<file path="src/rtl/nes_ir_frame_receiver_if.sv">
// Button-link bundle between the IR demodulator, the frame receiver and
// the button consumer.
//
// Handshake: there is no back-pressure. Valid_Out is a one-cycle strobe.
// When Valid_Out is high, Buttons_Out already holds the new frame. That
// value stays stable until the next Valid_Out. Error_Out is a one-cycle
// strobe that never coincides with Valid_Out. The consumer must sample
// on the strobe cycle, or read Buttons_Out at any time as the last good
// frame.
interface nes_ir_frame_receiver_if;
  logic       Serial_In;
  logic [7:0] Buttons_Out;
  logic       Valid_Out;
  logic       Error_Out;
  logic       Locked_Out;

  // Receiver side: consumes the serial stream and drives the button results.
  modport master (
    input  Serial_In,
    output Buttons_Out,
    output Valid_Out,
    output Error_Out,
    output Locked_Out
  );

  // Source/consumer side: drives the serial stream and reads the results.
  modport slave (
    output Serial_In,
    input  Buttons_Out,
    input  Valid_Out,
    input  Error_Out,
    input  Locked_Out
  );
endinterface

</file>
<file path="src/rtl/nes_ir_frame_receiver.sv">
// NES wireless remote frame receiver.
// Oversamples the demodulated IR stream and re-phases on every edge. It takes
// one sample per slot and keeps the last 32 slots in a window. The window is
// checked against the frame format: a 16-slot sync tail, plus 8 button pairs
// whose two slots must agree. The receiver hunts for frame alignment, then
// checks every 32nd slot while locked. It drops lock after MAX_MISSES bad
// frames in a row.
module nes_ir_frame_receiver #(
  parameter int OSR        = 4,
  parameter int MAX_MISSES = 2
) (
  input  logic                           Clk_In,
  input  logic                           Reset_In,
  nes_ir_frame_receiver_if.master        bus,
  output logic                           dbg_state_o,
  output logic [31:0]                    dbg_window_o
);

  localparam int PW = (OSR > 2) ? $clog2(OSR) : 1;
  localparam int MW = (MAX_MISSES > 1) ? $clog2(MAX_MISSES + 1) : 1;
  localparam logic [PW-1:0] PHASE_LAST = PW'(OSR - 1);
  localparam logic [PW-1:0] PHASE_MID  = PW'(OSR / 2);
  localparam logic [MW-1:0] MISS_LAST  = MW'(MAX_MISSES - 1);
  // Slots 16..31 with slot 16 in the MSB; slot 31 is the newest sample (bit 0).
  localparam logic [15:0]   SYNC_WORD  = 16'b0000_0000_0011_0011;

  typedef enum logic {
    ST_HUNT   = 1'b0,
    ST_LOCKED = 1'b1
  } state_t;

  // Window layout: slot k of the frame sits at bit 31-k once slot 31 is in.
  function automatic logic window_ok(input logic [31:0] w);
    logic ok;
    ok = (w[15:0] == SYNC_WORD);
    for (int i = 0; i < 8; i++) begin
      if (w[31 - 2*i] != w[30 - 2*i]) ok = 1'b0;
    end
    return ok;
  endfunction

  // Button i is the even slot 2i of its pair.
  function automatic logic [7:0] window_buttons(input logic [31:0] w);
    logic [7:0] b;
    b = '0;
    for (int i = 0; i < 8; i++) begin
      b[i] = w[31 - 2*i];
    end
    return b;
  endfunction

  logic          sync1_q, sync1_d;
  logic          sync2_q, sync2_d;
  logic          prev_s_q, prev_s_d;
  logic [PW-1:0] phase_q, phase_d;
  logic [31:0]   shift_q, shift_d;
  logic [4:0]    slot_q, slot_d;
  logic [MW-1:0] miss_q, miss_d;
  state_t        state_q, state_d;
  logic [7:0]    buttons_q, buttons_d;
  logic          valid_q, valid_d;
  logic          error_q, error_d;

  logic          s;
  logic          edge_det;
  logic          sample;
  logic          frame_good;
  logic [7:0]    frame_buttons;

  // Input path: synchronize, detect transitions, re-phase and pick mid-slot samples.
  always_comb begin
    sync1_d  = bus.Serial_In;
    sync2_d  = sync1_q;
    s        = sync2_q;
    prev_s_d = s;
    edge_det = s ^ prev_s_q;
    if (edge_det) begin
      phase_d = '0;
    end else if (phase_q == PHASE_LAST) begin
      phase_d = '0;
    end else begin
      phase_d = phase_q + PW'(1);
    end
    sample        = (phase_d == PHASE_MID);
    shift_d       = sample ? {shift_q[30:0], s} : shift_q;
    frame_good    = window_ok(shift_d);
    frame_buttons = window_buttons(shift_d);
  end

  // Lock FSM: hunt on every sample, then check once per 32 samples while locked.
  always_comb begin
    state_d   = state_q;
    slot_d    = slot_q;
    miss_d    = miss_q;
    buttons_d = buttons_q;
    valid_d   = 1'b0;
    error_d   = 1'b0;
    if (sample) begin
      unique case (state_q)
        ST_HUNT: begin
          if (frame_good) begin
            state_d   = ST_LOCKED;
            slot_d    = 5'd0;
            miss_d    = '0;
            buttons_d = frame_buttons;
            valid_d   = 1'b1;
          end
        end
        ST_LOCKED: begin
          slot_d = slot_q + 5'd1;
          if (slot_q == 5'd31) begin
            if (frame_good) begin
              buttons_d = frame_buttons;
              valid_d   = 1'b1;
              miss_d    = '0;
            end else begin
              error_d = 1'b1;
              if (miss_q == MISS_LAST) begin
                state_d = ST_HUNT;
                miss_d  = '0;
              end else begin
                miss_d = miss_q + MW'(1);
              end
            end
          end
        end
        default: state_d = ST_HUNT;
      endcase
    end
  end

  // State and datapath registers; reset also wins over a same-cycle edge.
  always_ff @(posedge Clk_In) begin
    if (Reset_In) begin
      sync1_q   <= 1'b0;
      sync2_q   <= 1'b0;
      prev_s_q  <= 1'b0;
      phase_q   <= '0;
      shift_q   <= '0;
      slot_q    <= 5'd0;
      miss_q    <= '0;
      state_q   <= ST_HUNT;
      buttons_q <= 8'h00;
      valid_q   <= 1'b0;
      error_q   <= 1'b0;
    end else begin
      sync1_q   <= sync1_d;
      sync2_q   <= sync2_d;
      prev_s_q  <= prev_s_d;
      phase_q   <= phase_d;
      shift_q   <= shift_d;
      slot_q    <= slot_d;
      miss_q    <= miss_d;
      state_q   <= state_d;
      buttons_q <= buttons_d;
      valid_q   <= valid_d;
      error_q   <= error_d;
    end
  end

  assign bus.Buttons_Out = buttons_q;
  assign bus.Valid_Out   = valid_q;
  assign bus.Error_Out   = error_q;
  assign bus.Locked_Out  = (state_q == ST_LOCKED);
  assign dbg_state_o     = state_q;
  assign dbg_window_o    = shift_q;

endmodule

</file>
<file path="src/flat_wrapper.sv">
// flat-port wrapper written by rule: the top's interface ports become plain ports
module nes_ir_frame_receiver_flat 
#(
  parameter int OSR        = 4,
  parameter int MAX_MISSES = 2
)
  (Clk_In, Reset_In, dbg_state_o, dbg_window_o, bus_Serial_In, bus_Buttons_Out, bus_Valid_Out, bus_Error_Out, bus_Locked_Out);
  nes_ir_frame_receiver_if bus_i ();
  input  logic Clk_In;
  input  logic Reset_In;
  output logic dbg_state_o;
  output logic [31:0] dbg_window_o;
  input wire logic [$bits(bus_i.Serial_In)-1:0] bus_Serial_In;
  output wire logic [$bits(bus_i.Buttons_Out)-1:0] bus_Buttons_Out;
  output wire logic [$bits(bus_i.Valid_Out)-1:0] bus_Valid_Out;
  output wire logic [$bits(bus_i.Error_Out)-1:0] bus_Error_Out;
  output wire logic [$bits(bus_i.Locked_Out)-1:0] bus_Locked_Out;
  assign bus_i.Serial_In = bus_Serial_In;
  assign bus_Buttons_Out = bus_i.Buttons_Out;
  assign bus_Valid_Out = bus_i.Valid_Out;
  assign bus_Error_Out = bus_i.Error_Out;
  assign bus_Locked_Out = bus_i.Locked_Out;
  nes_ir_frame_receiver #(.OSR(OSR), .MAX_MISSES(MAX_MISSES)) u_core (.Clk_In(Clk_In), .Reset_In(Reset_In), .bus(bus_i), .dbg_state_o(dbg_state_o), .dbg_window_o(dbg_window_o));
endmodule
</file>
<file path="config.mk">
export PLATFORM = asap7
export DESIGN_NAME = nes_ir_frame_receiver_flat
export DESIGN_NICKNAME = d
export VERILOG_FILES = /design/src/rtl/nes_ir_frame_receiver_if.sv /design/src/rtl/nes_ir_frame_receiver.sv /design/src/flat_wrapper.sv
export SDC_FILE = /design/constraint.sdc
export NUM_CORES = 1
export LEC_CHECK = 0
export ABC_AREA = 1
export BUFFER_PORTS_ARGS = -buffer_cell BUFx2_ASAP7_75t_R
export CORE_ASPECT_RATIO = 0.9
export CORE_MARGIN = 2
export CORE_UTILIZATION = 59
export CORNER = BC
export CTS_BUF_LIST = BUFx8_ASAP7_75t_R BUFx16f_ASAP7_75t_R
export CTS_CLUSTER_DIAMETER = 8
export DETAILED_ROUTE_END_ITERATION = 10
export PLACE_DENSITY = 0.91
export SYNTH_ARGS = -nofsm -noshare
export SYNTH_HDL_FRONTEND = slang
export SYNTH_SLANG_ARGS = --single-unit
</file>
<file path="constraint.sdc">
# times in ps, capacitances in fF
create_clock -name Clk_In -period 290 [get_ports Clk_In]
set_input_delay 14.5 -clock Clk_In [delete_from_list [all_inputs] [get_ports Clk_In]]
set_output_delay 14.5 -clock Clk_In [all_outputs]
set_load 5 [all_outputs]
</file>
==> out/qor.yml, run 1 <==
route.m3.wl_um: 504
grt_pass1_wl_um: 1618
fin_skew_ps: 2.190
track_usage: 0.06730
pwr-share-seq: 0.388
clk_pin_slew_ps: 15
netlist_area_um2: 52.62
finalPower_uw: 846.2
initial_core_util: 0.6163
wl_m4_um: 99
syn_avg_cell_area_um2: 0.1241
slew_violations: 0
htreeDepth: 2
crit-reg2reg-launch: "u_core.phase_q[1]$_SDFF_PP0_"
rrSetupSlack_ps: 7
worstSetupPathType: "reg2reg"
fin_util: 0.6904
fin_crit_ps: 283.4
cp_max_fo: 18
highest_layer: "M5"
switching_share: 0.3778
ys.warnings.count: 1
vdd_ir_drop_max_mv: 4.609
place_ws_ps: 2.870
route.detailed.drc: 0
seq_area_frac_synth: 0.3048
synthXorXnorAreaFrac: 0.05542
final_net_count: 477
synth_top_flop_cell: "DFFHQNx1"
core_um2: 85.38
reg2reg_to: "u_core.slot_q[1]$_SDFFE_PP0P_"
final-setup-viol-count: 0
synthArstFlopShare: 0
synth_nets: 427
layout-drive-gt1-share: 0.2421
setup_tns_ps: 0
die_y_um: 12.96
fin_ws_ps: 6.616
cts_tree: "done"
synth_comb_area_leader: "simple AND/OR/NAND/NOR gates"
finalWeightedCongestion: 0.5776
io_pins: 47
ys_types: 30
clk_path_buf_depth: 2
p_leak_nw: 36.47
comb_power_share: 0.381
via_per_inst: 6.672
synth_compound_area_frac: 0.1917
clkPwrFrac: 0.231
slew_headroom: 0.5530
whs_endpoint: "u_core.sync1_q$_SDFF_PP0_"
drtIter0Drc: 57
vias: 3596
hold_violations: 0
cts_buffers: 5
synthAdderAreaFrac: 0
placed_cells: 529
hp-class: "in2reg"
routed_wl_um: 990
clock-sinks: 55
wl_per_cell_um: 1.837
synthCells: 424
critPathRequiredTime_ps: 315
powerDensity_nw_per_um2: 14350
num_antenna_cells: 0
synth.ff_latch_count: 55
switchingPower_uw: 319.7
worst_pin_slew_ps: 143.1
multi_input_area_um2: 31.86
finalNonFillerCells: 539
cap_viol_max_count: 0
numPortBuffers: 46
clk_latency_ps: 38
hold_path_depth: 4
reg2reg_depth: 14
wl_m2_um: 362
crit_start: "u_core.phase_q[1]$_SDFF_PP0_"
arrival_ps: 309
min-delay-start: "bus_Serial_In"
cp-start-kind: "flop"
internal-power_uw: 526.4
clock.fmax_mhz: 3529
regArea_um2: 16.05
dpl.hpwl_um: 776.8
status: "finished, final reports clean"
gr-total-overflow: 0
cts_root_buf: "BUFx8"
n_fill_cell: 429
grt_max_degree: 35
rows: 32
critical_path.endpoint_type: "flop"
drtPass1Iterations: 3
die_area_um2: 180.8
syn_to_final_growth_pct: 12.03
dieWidth_um: 13.95
antenna_left: 0
grt_pass1_vias: 3376
final.period_utilization: 0.9772
synth-simple-area-share: 0.3536
per-layer routing:
layer | vias to the layer above | global-route usage
M1 | 1420 | -
M2 | 1916 | 0.1516
M3 | 220 | 0.1390
M4 | 40 | 0.01954
M5 | 0 | 0.01404
M6 | 0 | 0
M7 | - | 0
per-stage QoR:
stage	hold WS [ps]	cell area (µm²)
6_report	10.48	58.95
5_1_grt	10.53	58.95
4_1_cts	10.51	58.68
3_5_place_dp	28.58	57.34
3_3_place_gp	28.41	57.34
2_1_floorplan	16.65	52.62
worst max path at each step:
stage                                        endpoint
3_3_place_gp   u_core.bus.Buttons_Out[5]$_SDFFE_PP0P_
3_5_place_dp   u_core.bus.Buttons_Out[6]$_SDFFE_PP0P_
6_report                u_core.slot_q[1]$_SDFFE_PP0P_
4_1_cts        u_core.bus.Buttons_Out[0]$_SDFFE_PP0P_
2_1_floorplan           u_core.slot_q[1]$_SDFFE_PP0P_
5_1_grt                 u_core.slot_q[1]$_SDFFE_PP0P_
Yosys cell counts, types with 2 or more instances:
cell type | n | share of area
XOR2x2 | 7 | 0.021
AND2x2 | 11 | 0.018
NOR2x1 | 77 | 0.13
AOI211x1 | 2 | 0.0067
XOR2x1 | 2 | 0.0067
BUFx12f | 3 | 0.015
AND4x1 | 3 | 0.0058
OA21x2 | 2 | 0.0039
DFFHQNx1 | 55 | 0.30
NAND2x2 | 4 | 0.011
OR4x1 | 3 | 0.0058
AND3x1 | 3 | 0.0050
OAI21x1 | 67 | 0.15
NAND3x1 | 26 | 0.079
XNOR2x2 | 9 | 0.027
INVx1 | 57 | 0.047
BUFx3 | 4 | 0.0067
OR2x2 | 2 | 0.0033
AOI21x1 | 13 | 0.029
NAND2x1 | 51 | 0.085
BUFx2 | 14 | 0.019
cell usage in the layout, fill, tap and decap left out, types with 2 or more instances in the layout:
master     n
DFFHQNx1  54
AOI21x1   13
NOR2x1    76
NAND2x1   50
OA21x2     2
BUFx2     48
OR2x2      2
INVx1     58
AND3x1     3
NAND2x2    5
AOI211x1   2
NAND3x1   25
XOR2x1     2
XOR2x2     7
BUFx6f     6
NOR2x2     2
XNOR2x2    9
BUFx8      6
BUFx3     12
AND2x2    11
AND4x1     3
OR4x1      3
OAI21x1   67
cell families (layout without fill, tap and decap cells):
kind of cell	count (synthesis)	in the layout
XOR/XNOR	18	18
AND/OR/NAND/NOR	184	184
buffers and inverters	81	132
flip-flops	55	55
AO/OA/AOI/OAI	86	86
repair_timing:
item,4_1_cts,5_1_grt
setup buffers,0,0
endpoints found under the setup margin,0,13
gates resized for setup,0,4
hold buffers,2,0
endpoints found under the hold margin,1,0
final cells by class:
cell class / instances / area share
inverters: 58 / 0.04328
well taps: 64 / 0.03166
multi-input cells: 288 / 0.5404
flip-flops and latches: 55 / 0.2723
repair buffers: 66 / 0.09201
clock buffers: 6 / 0.01781
clock inverters: 2 / 0.002473
sequential cells by signal, indices dropped and copies added (netlist names):
name / count
u_core.miss_q: 2
u_core.sync1_q: 1
u_core.bus.Error_Out: 1
u_core.prev_s_d: 1
u_core.bus.Locked_Out: 1
u_core.phase_q: 2
u_core.bus.Valid_Out: 1
u_core.slot_q: 5
u_core.dbg_window_o: 32
u_core.bus.Buttons_Out: 8
u_core.prev_s_q: 1
power groups by stage:
stage | Combinational [mW] | Clock [mW] | Sequential [mW]
2_1_floorplan | 0.278 | 0 | 0.336
3_3_place_gp | 0.317 | 0 | 0.338
3_5_place_dp | 0.319 | 0 | 0.338
4_1_cts | 0.321 | 0.195 | 0.329
5_1_grt | 0.335 | 0.204 | 0.330
6_report | 0.322 | 0.195 | 0.329
worst max-delay path, stage by stage (launching register included):
cell and delay (ps):
DFFHQNx1 35, INVx1 10, NOR2x1 13, BUFx6f 23
NAND2x2 29, BUFx3 28, OAI21x1 15, NAND2x1 15
NOR2x1 11, NAND2x1 12, NOR2x1 11, NAND3x1 14
AOI21x1 14, OR2x2 22, AOI21x1 8
Power figures use the tool's default switching activity.
==> run 2: changes to the inputs <==
- CORE_MARGIN: 2 -> 1
==> out/qor.yml, run 2 (same netlist as run 1, synthesis figures left out) <==
worstSetupPathType: "reg2reg"  # unchanged
crit_start: "u_core.phase_q[1]$_SDFF_PP0_"  # unchanged
final_net_count: 481  # was 477
core_um2: 85.38  # unchanged
cts_buffers: 5  # unchanged
hp-class: "in2reg"  # unchanged
path_buf_inv: 3  # unchanged
wl_m4_um: 102  # was 99 µm
arrival_ps: 307  # was 309 ps
critical_path.top_delay_family: "simple AND/OR/NAND/NOR gates"  # unchanged
dieWidth_um: 11.95  # was 13.95 µm
wl_m2_um: 348  # was 362 µm
wl_per_cell_um: 1.803  # was 1.837 µm
route.detailed.drc: 0  # unchanged
setup_tns_ps: 0  # unchanged
worstSetupEndpoint: "u_core.slot_q[1]$_SDFFE_PP0P_"  # unchanged
placed_cells: 531  # was 529
critical_path.endpoint_type: "flop"  # unchanged
most-common-layout-cells: "NOR2x1, OAI21x1, INVx1"  # unchanged
reg2reg_to: "u_core.slot_q[1]$_SDFFE_PP0P_"  # unchanged
track_usage: 0.09114  # was 0.06730
fin_util: 0.6972  # was 0.6904
placed_area_um2: 57.58  # was 57.34 µm²
rsz0062_at_grt: "no"
reg2reg_depth: 15  # was 14
critPathRequiredTime_ps: 316  # was 315 ps
min-delay-start: "bus_Serial_In"  # unchanged
rrSetupSlack_ps: 9  # was 7 ps
finalNonFillerCells: 543  # was 539
syn_to_final_growth_pct: 13.13  # was 12.03%
fin_hold_ws_ps: 9.127  # was 10.48 ps
numPortBuffers: 46  # unchanged
slew_violations: 0  # unchanged
num_antenna_cells: 0  # unchanged
clk_path_buf_depth: 2  # unchanged
vdd_ir_drop_max_mv: 4.792  # was 4.609 mV
cts_root_buf: "BUFx8"  # unchanged
final-setup-viol-count: 0  # unchanged
antenna_left: 0  # unchanged
cts_tree: "done"  # unchanged
via_per_inst: 6.639  # was 6.672
cp-start-kind: "flop"  # unchanged
die_area_um2: 131.0  # was 180.8 µm²
fin_skew_ps: 2.680  # was 2.190 ps
largest_reg_flops: 32  # unchanged
clock-sinks: 55  # unchanged
cp_max_fo: 10  # was 18
routed_wl_um: 979  # was 990 µm
clk_latency_ps: 39  # was 38 ps
htreeDepth: 2  # unchanged
route.m3.wl_um: 501  # was 504 µm
powerDensity_nw_per_um2: 14400  # was 14350 nW/µm²
crit-reg2reg-launch: "u_core.phase_q[1]$_SDFF_PP0_"  # unchanged
cap_viol_max_count: 0  # unchanged
hold_violations: 0  # unchanged
crit_slowest_cell: "DFFHQNx1"  # unchanged
place_ws_ps: 1.607  # was 2.870 ps
p_leak_nw: 37.06  # was 36.47 nW
layout-drive-gt1-share: 0.2484  # was 0.2421
dpl.hpwl_um: 730.9  # was 776.8 µm
cpPeakStageDelay_ps: 37  # was 35 ps
vias: 3605  # was 3596
clk_pin_slew_ps: 17  # was 15 ps
finalWeightedCongestion: 0.5795  # was 0.5776
final_common_cell: "NOR2x1"  # unchanged
worst_pin_slew_ps: 144.1  # was 143.1 ps
slew_headroom: 0.5497  # was 0.5530
fin_ws_ps: 8.708  # was 6.616 ps
gr-total-overflow: 0  # unchanged
io_pins: 47  # unchanged
status: "finished, final reports clean"  # unchanged
grt_pass1_wl_um: 1556  # was 1618 µm
die_y_um: 10.96  # was 12.96 µm
crit_chain: "INVx1 > NOR2x1 > BUFx3 > NAND2x2 > BUFx3 > NAND2x1 > NAND2x1 > NAND2x1 > NOR2x1 > NAND2x1 > NOR2x1 > NAND3x1 > AOI21x1 > OR2x2 > AOI21x1"  # was INVx1 > NOR2x1 > BUFx6f > NAND2x2 > BUFx3 > OAI21x1 > NAND2x1 > NOR2x1 > NAND2x1 > NOR2x1 > NAND3x1 > AOI21x1 > OR2x2 > AOI21x1
final_area_um2: 59.53  # was 58.95 µm²
drtIter0Drc: 64  # was 57
rows: 32  # unchanged
cpMostUsedCell: "NAND2x1"  # was NOR2x1
finalPower_uw: 857.4  # was 846.2 µW
fin_crit_ps: 281.3  # was 283.4 ps
clock.fmax_mhz: 3555  # was 3529 MHz
path_depth: 15  # was 14
drtPass1Iterations: 3  # unchanged
final.period_utilization: 0.9700  # was 0.9772
grt_max_degree: 35  # unchanged
grt_pass1_vias: 3376  # unchanged
initial_core_util: 0.6163  # unchanged
run 2: per-layer routing:
layer  track usage  vias to the layer above  part of all wire
M1               -                     1431                 -
M2          0.2157                     1924              0.36
M3          0.1832                      212              0.51
M4         0.02265                       38              0.10
M5         0.02134                        0             0.027
M6               0                        0                 0
M7               0                        -                 0
run 2: area by class of cell:
type	instances	area [µm²]
repair buffers	70	5.832
inverters	58	2.552
flip-flops and latches	55	16.05
fillers	428	25.85
clock inverters	3	0.5540
multi-input cells	288	31.80
clock buffers	5	0.8748
well taps	64	1.866
run 2: worst min-delay path by stage:
stage / to / depth (start not counted) / slack, ps
6_report: u_core.sync1_q$_SDFF_PP0_ / 4 / 9
5_1_grt: u_core.sync1_q$_SDFF_PP0_ / 4 / 9
4_1_cts: u_core.sync1_q$_SDFF_PP0_ / 4 / 9
3_5_place_dp: u_core.sync1_q$_SDFF_PP0_ / 2 / 28
3_3_place_gp: u_core.sync1_q$_SDFF_PP0_ / 2 / 28
2_1_floorplan: u_core.sync1_q$_SDFF_PP0_ / 1 / 17
run 2: worst register-to-register path, stage by stage (launching register included):
cell      delay (ps)
DFFHQNx1          37
INVx1              9
NOR2x1            15
BUFx3             27
NAND2x2           19
BUFx3             27
NAND2x1           16
NAND2x1           14
NAND2x1           12
NOR2x1            10
NAND2x1           11
NOR2x1            10
NAND3x1           14
AOI21x1           15
OR2x2             23
AOI21x1            8
run 2: timing repair:
item / in CTS / in global routing
endpoints found under the hold margin: 1 / 0
endpoints found under the setup margin: 0 / 13
setup buffers: 0 / 2
resized for setup: 0 / 3
hold buffers: 2 / 0
run 2: power by group:
group / total [mW] / switching [mW] / internal [mW]
registers: 0.328 / 0.0180 / 0.310
clock network: 0.203 / 0.113 / 0.0901
logic: 0.326 / 0.206 / 0.121
==> run 3: changes to the inputs <==
- CTS_CLUSTER_SIZE: not set -> 30
- clock period: 290 -> 282 ps (I/O delays scaled with it)
==> out/qor.yml, run 3 (same netlist as run 1, synthesis figures left out) <==
n_fill_cell: 381  # was 428
placed_cells: 536  # was 531
dpl.hpwl_um: 760.6  # was 730.9 µm
wl_m2_um: 348  # unchanged
finalNonFillerCells: 559  # was 543
htreeDepth: 2  # unchanged
final.period_utilization: 0.9823  # was 0.9700
slew_headroom: 0.5545  # was 0.5497
route.detailed.drc: 0  # unchanged
syn_to_final_growth_pct: 16.04  # was 13.13%
grt_pass1_wl_um: 1594  # was 1556 µm
final-setup-viol-count: 0  # unchanged
hold_violations: 0  # unchanged
layout-drive-gt1-share: 0.2667  # was 0.2484
path_buf_inv: 2  # was 3
cp_max_fo: 21  # was 10
powerDensity_nw_per_um2: 14670  # was 14400 nW/µm²
cpPeakStageDelay_ps: 48  # was 37 ps
finalWeightedCongestion: 0.5870  # was 0.5795
reg2reg_depth: 13  # was 15
fin_crit_ps: 277.0  # was 281.3 ps
fin_hold_ws_ps: 8.098  # was 9.127 ps
grt_max_degree: 35  # unchanged
worstSetupPathType: "reg2reg"  # unchanged
die_area_um2: 131.0  # unchanged
wl_per_cell_um: 1.769  # was 1.803 µm
initial_core_util: 0.6163  # unchanged
critical_path.endpoint_type: "flop"  # unchanged
worst_pin_slew_ps: 142.6  # was 144.1 ps
clock-sinks: 55  # unchanged
p_leak_nw: 38.59  # was 37.06 nW
most-common-layout-cells: "NOR2x1, OAI21x1, INVx1"  # unchanged
io_pins: 47  # unchanged
final_area_um2: 61.06  # was 59.53 µm²
clk_path_buf_depth: 2  # unchanged
gr-total-overflow: 0  # unchanged
vias: 3636  # was 3605
place_ws_ps: -0.8163  # was 1.607 ps
crit_chain: "XOR2x2 > BUFx6f > BUFx4f > OAI21x1 > OAI21x1 > NAND2x1 > NOR2x1 > NAND2x1 > NOR2x1 > NAND3x1 > AOI21x1 > OR2x2 > AOI21x1"  # was INVx1 > NOR2x1 > BUFx3 > NAND2x2 > BUFx3 > NAND2x1 > NAND2x1 > NAND2x1 > NOR2x1 > NAND2x1 > NOR2x1 > NAND3x1 > AOI21x1 > OR2x2 > AOI21x1
wl_m4_um: 99  # was 102 µm
final_net_count: 497  # was 481
hold_path_depth: 4  # unchanged
cap_viol_max_count: 0  # unchanged
hp-class: "in2reg"  # unchanged
cts_buffers: 5  # unchanged
rows: 32  # unchanged
arrival_ps: 303  # was 307 ps
via_per_inst: 6.504  # was 6.639
fin_skew_ps: 4.322  # was 2.680 ps
num_antenna_cells: 0  # unchanged
slew_violations: 0  # unchanged
highest_layer: "M5"  # unchanged
regArea_um2: 16.04  # was 16.05 µm²
cts_root_buf: "BUFx8"  # unchanged
clock.fmax_mhz: 3610  # was 3555 MHz
fin_ws_ps: 4.990  # was 8.708 ps
dieWidth_um: 11.95  # unchanged
track_usage: 0.09416  # was 0.09114
critical_path.top_delay_family: "simple AND/OR/NAND/NOR gates"  # unchanged
final_common_cell: "NOR2x1"  # unchanged
die_y_um: 10.96  # unchanged
routed_wl_um: 989  # was 979 µm
crit_slowest_cell: "DFFHQNx1"  # unchanged
largest_reg_flops: 32  # unchanged
drtIter0Drc: 96  # was 64
clk_latency_ps: 40  # was 39 ps
critPathRequiredTime_ps: 308  # was 316 ps
cp-start-kind: "flop"  # unchanged
cts_tree: "done"  # unchanged
core_um2: 85.38  # unchanged
drtPass1Iterations: 3  # unchanged
placed_area_um2: 58.13  # was 57.58 µm²
grt_pass1_vias: 3405  # was 3376
status: "finished, final reports clean"  # unchanged
route.m3.wl_um: 520  # was 501 µm
antenna_left: 0  # unchanged
path_depth: 13  # was 15
clk_pin_slew_ps: 18  # was 17 ps
multi_input_area_um2: 31.76  # was 31.80 µm²
numPortBuffers: 46  # unchanged
vdd_ir_drop_max_mv: 4.880  # was 4.792 mV
## run 3: repair_timing
item	CTS	global route
hold buffers	2	0
endpoints found under the hold margin	1	0
endpoints found under the setup margin	1	15
pin swaps	0	2
setup buffers	0	12
gates resized for setup	1	5
cloned	0	1
## run 3: worst register-to-register path: stages, from the launching register on
cell and delay, ps:
DFFHQNx1 48, XOR2x2 27, BUFx6f 21, BUFx4f 33, OAI21x1 12, OAI21x1 16
NAND2x1 13, NOR2x1 11, NAND2x1 12, NOR2x1 11, NAND3x1 16, AOI21x1 15
OR2x2 22, AOI21x1 9
## run 3: worst paths after layout
kind | slack (ps) | end | from
setup / recovery | 5 | u_core.slot_q[1]$_SDFFE_PP0P_ | u_core.prev_s_d$_SDFF_PP0_
hold / removal | 8 | u_core.sync1_q$_SDFF_PP0_ | bus_Serial_In
hold reg to reg | 35 | u_core.prev_s_d$_SDFF_PP0_ | u_core.sync1_q$_SDFF_PP0_
setup reg to reg | 5 | u_core.slot_q[1]$_SDFFE_PP0P_ | u_core.prev_s_d$_SDFF_PP0_
## run 3: routing by layer
metal,vias up,track usage
M7,-,0
M6,0,0
M5,0,0.01883
M4,32,0.02202
M3,200,0.1969
M2,1942,0.2174
M1,1462,-
## run 3: through the flow
stage | utilization | power, mW | TNS, ps
finish | 0.7152 | 0.8958 | 0
global route | 0.7152 | 0.9176 | -0.9263
CTS | 0.7003 | 0.8845 | 0
detailed placement | 0.6808 | 0.6827 | -2.255
global placement | 0.6808 | 0.6794 | 0
floorplan | - | 0.6321 | 0
## run 3: power by group
group          internal (mW)  switching, mW
sequential             0.319         0.0183
combinational          0.136          0.214
clock                 0.0923          0.117
## run 3: layout make-up
type	instances	share of cell area
flip-flops and latches	55	0.2627
well taps	64	0.03056
repair buffers	85	0.1208
inverters	58	0.04202
multi-input cells	289	0.5201
clock buffers	5	0.01433
clock inverters	3	0.009551
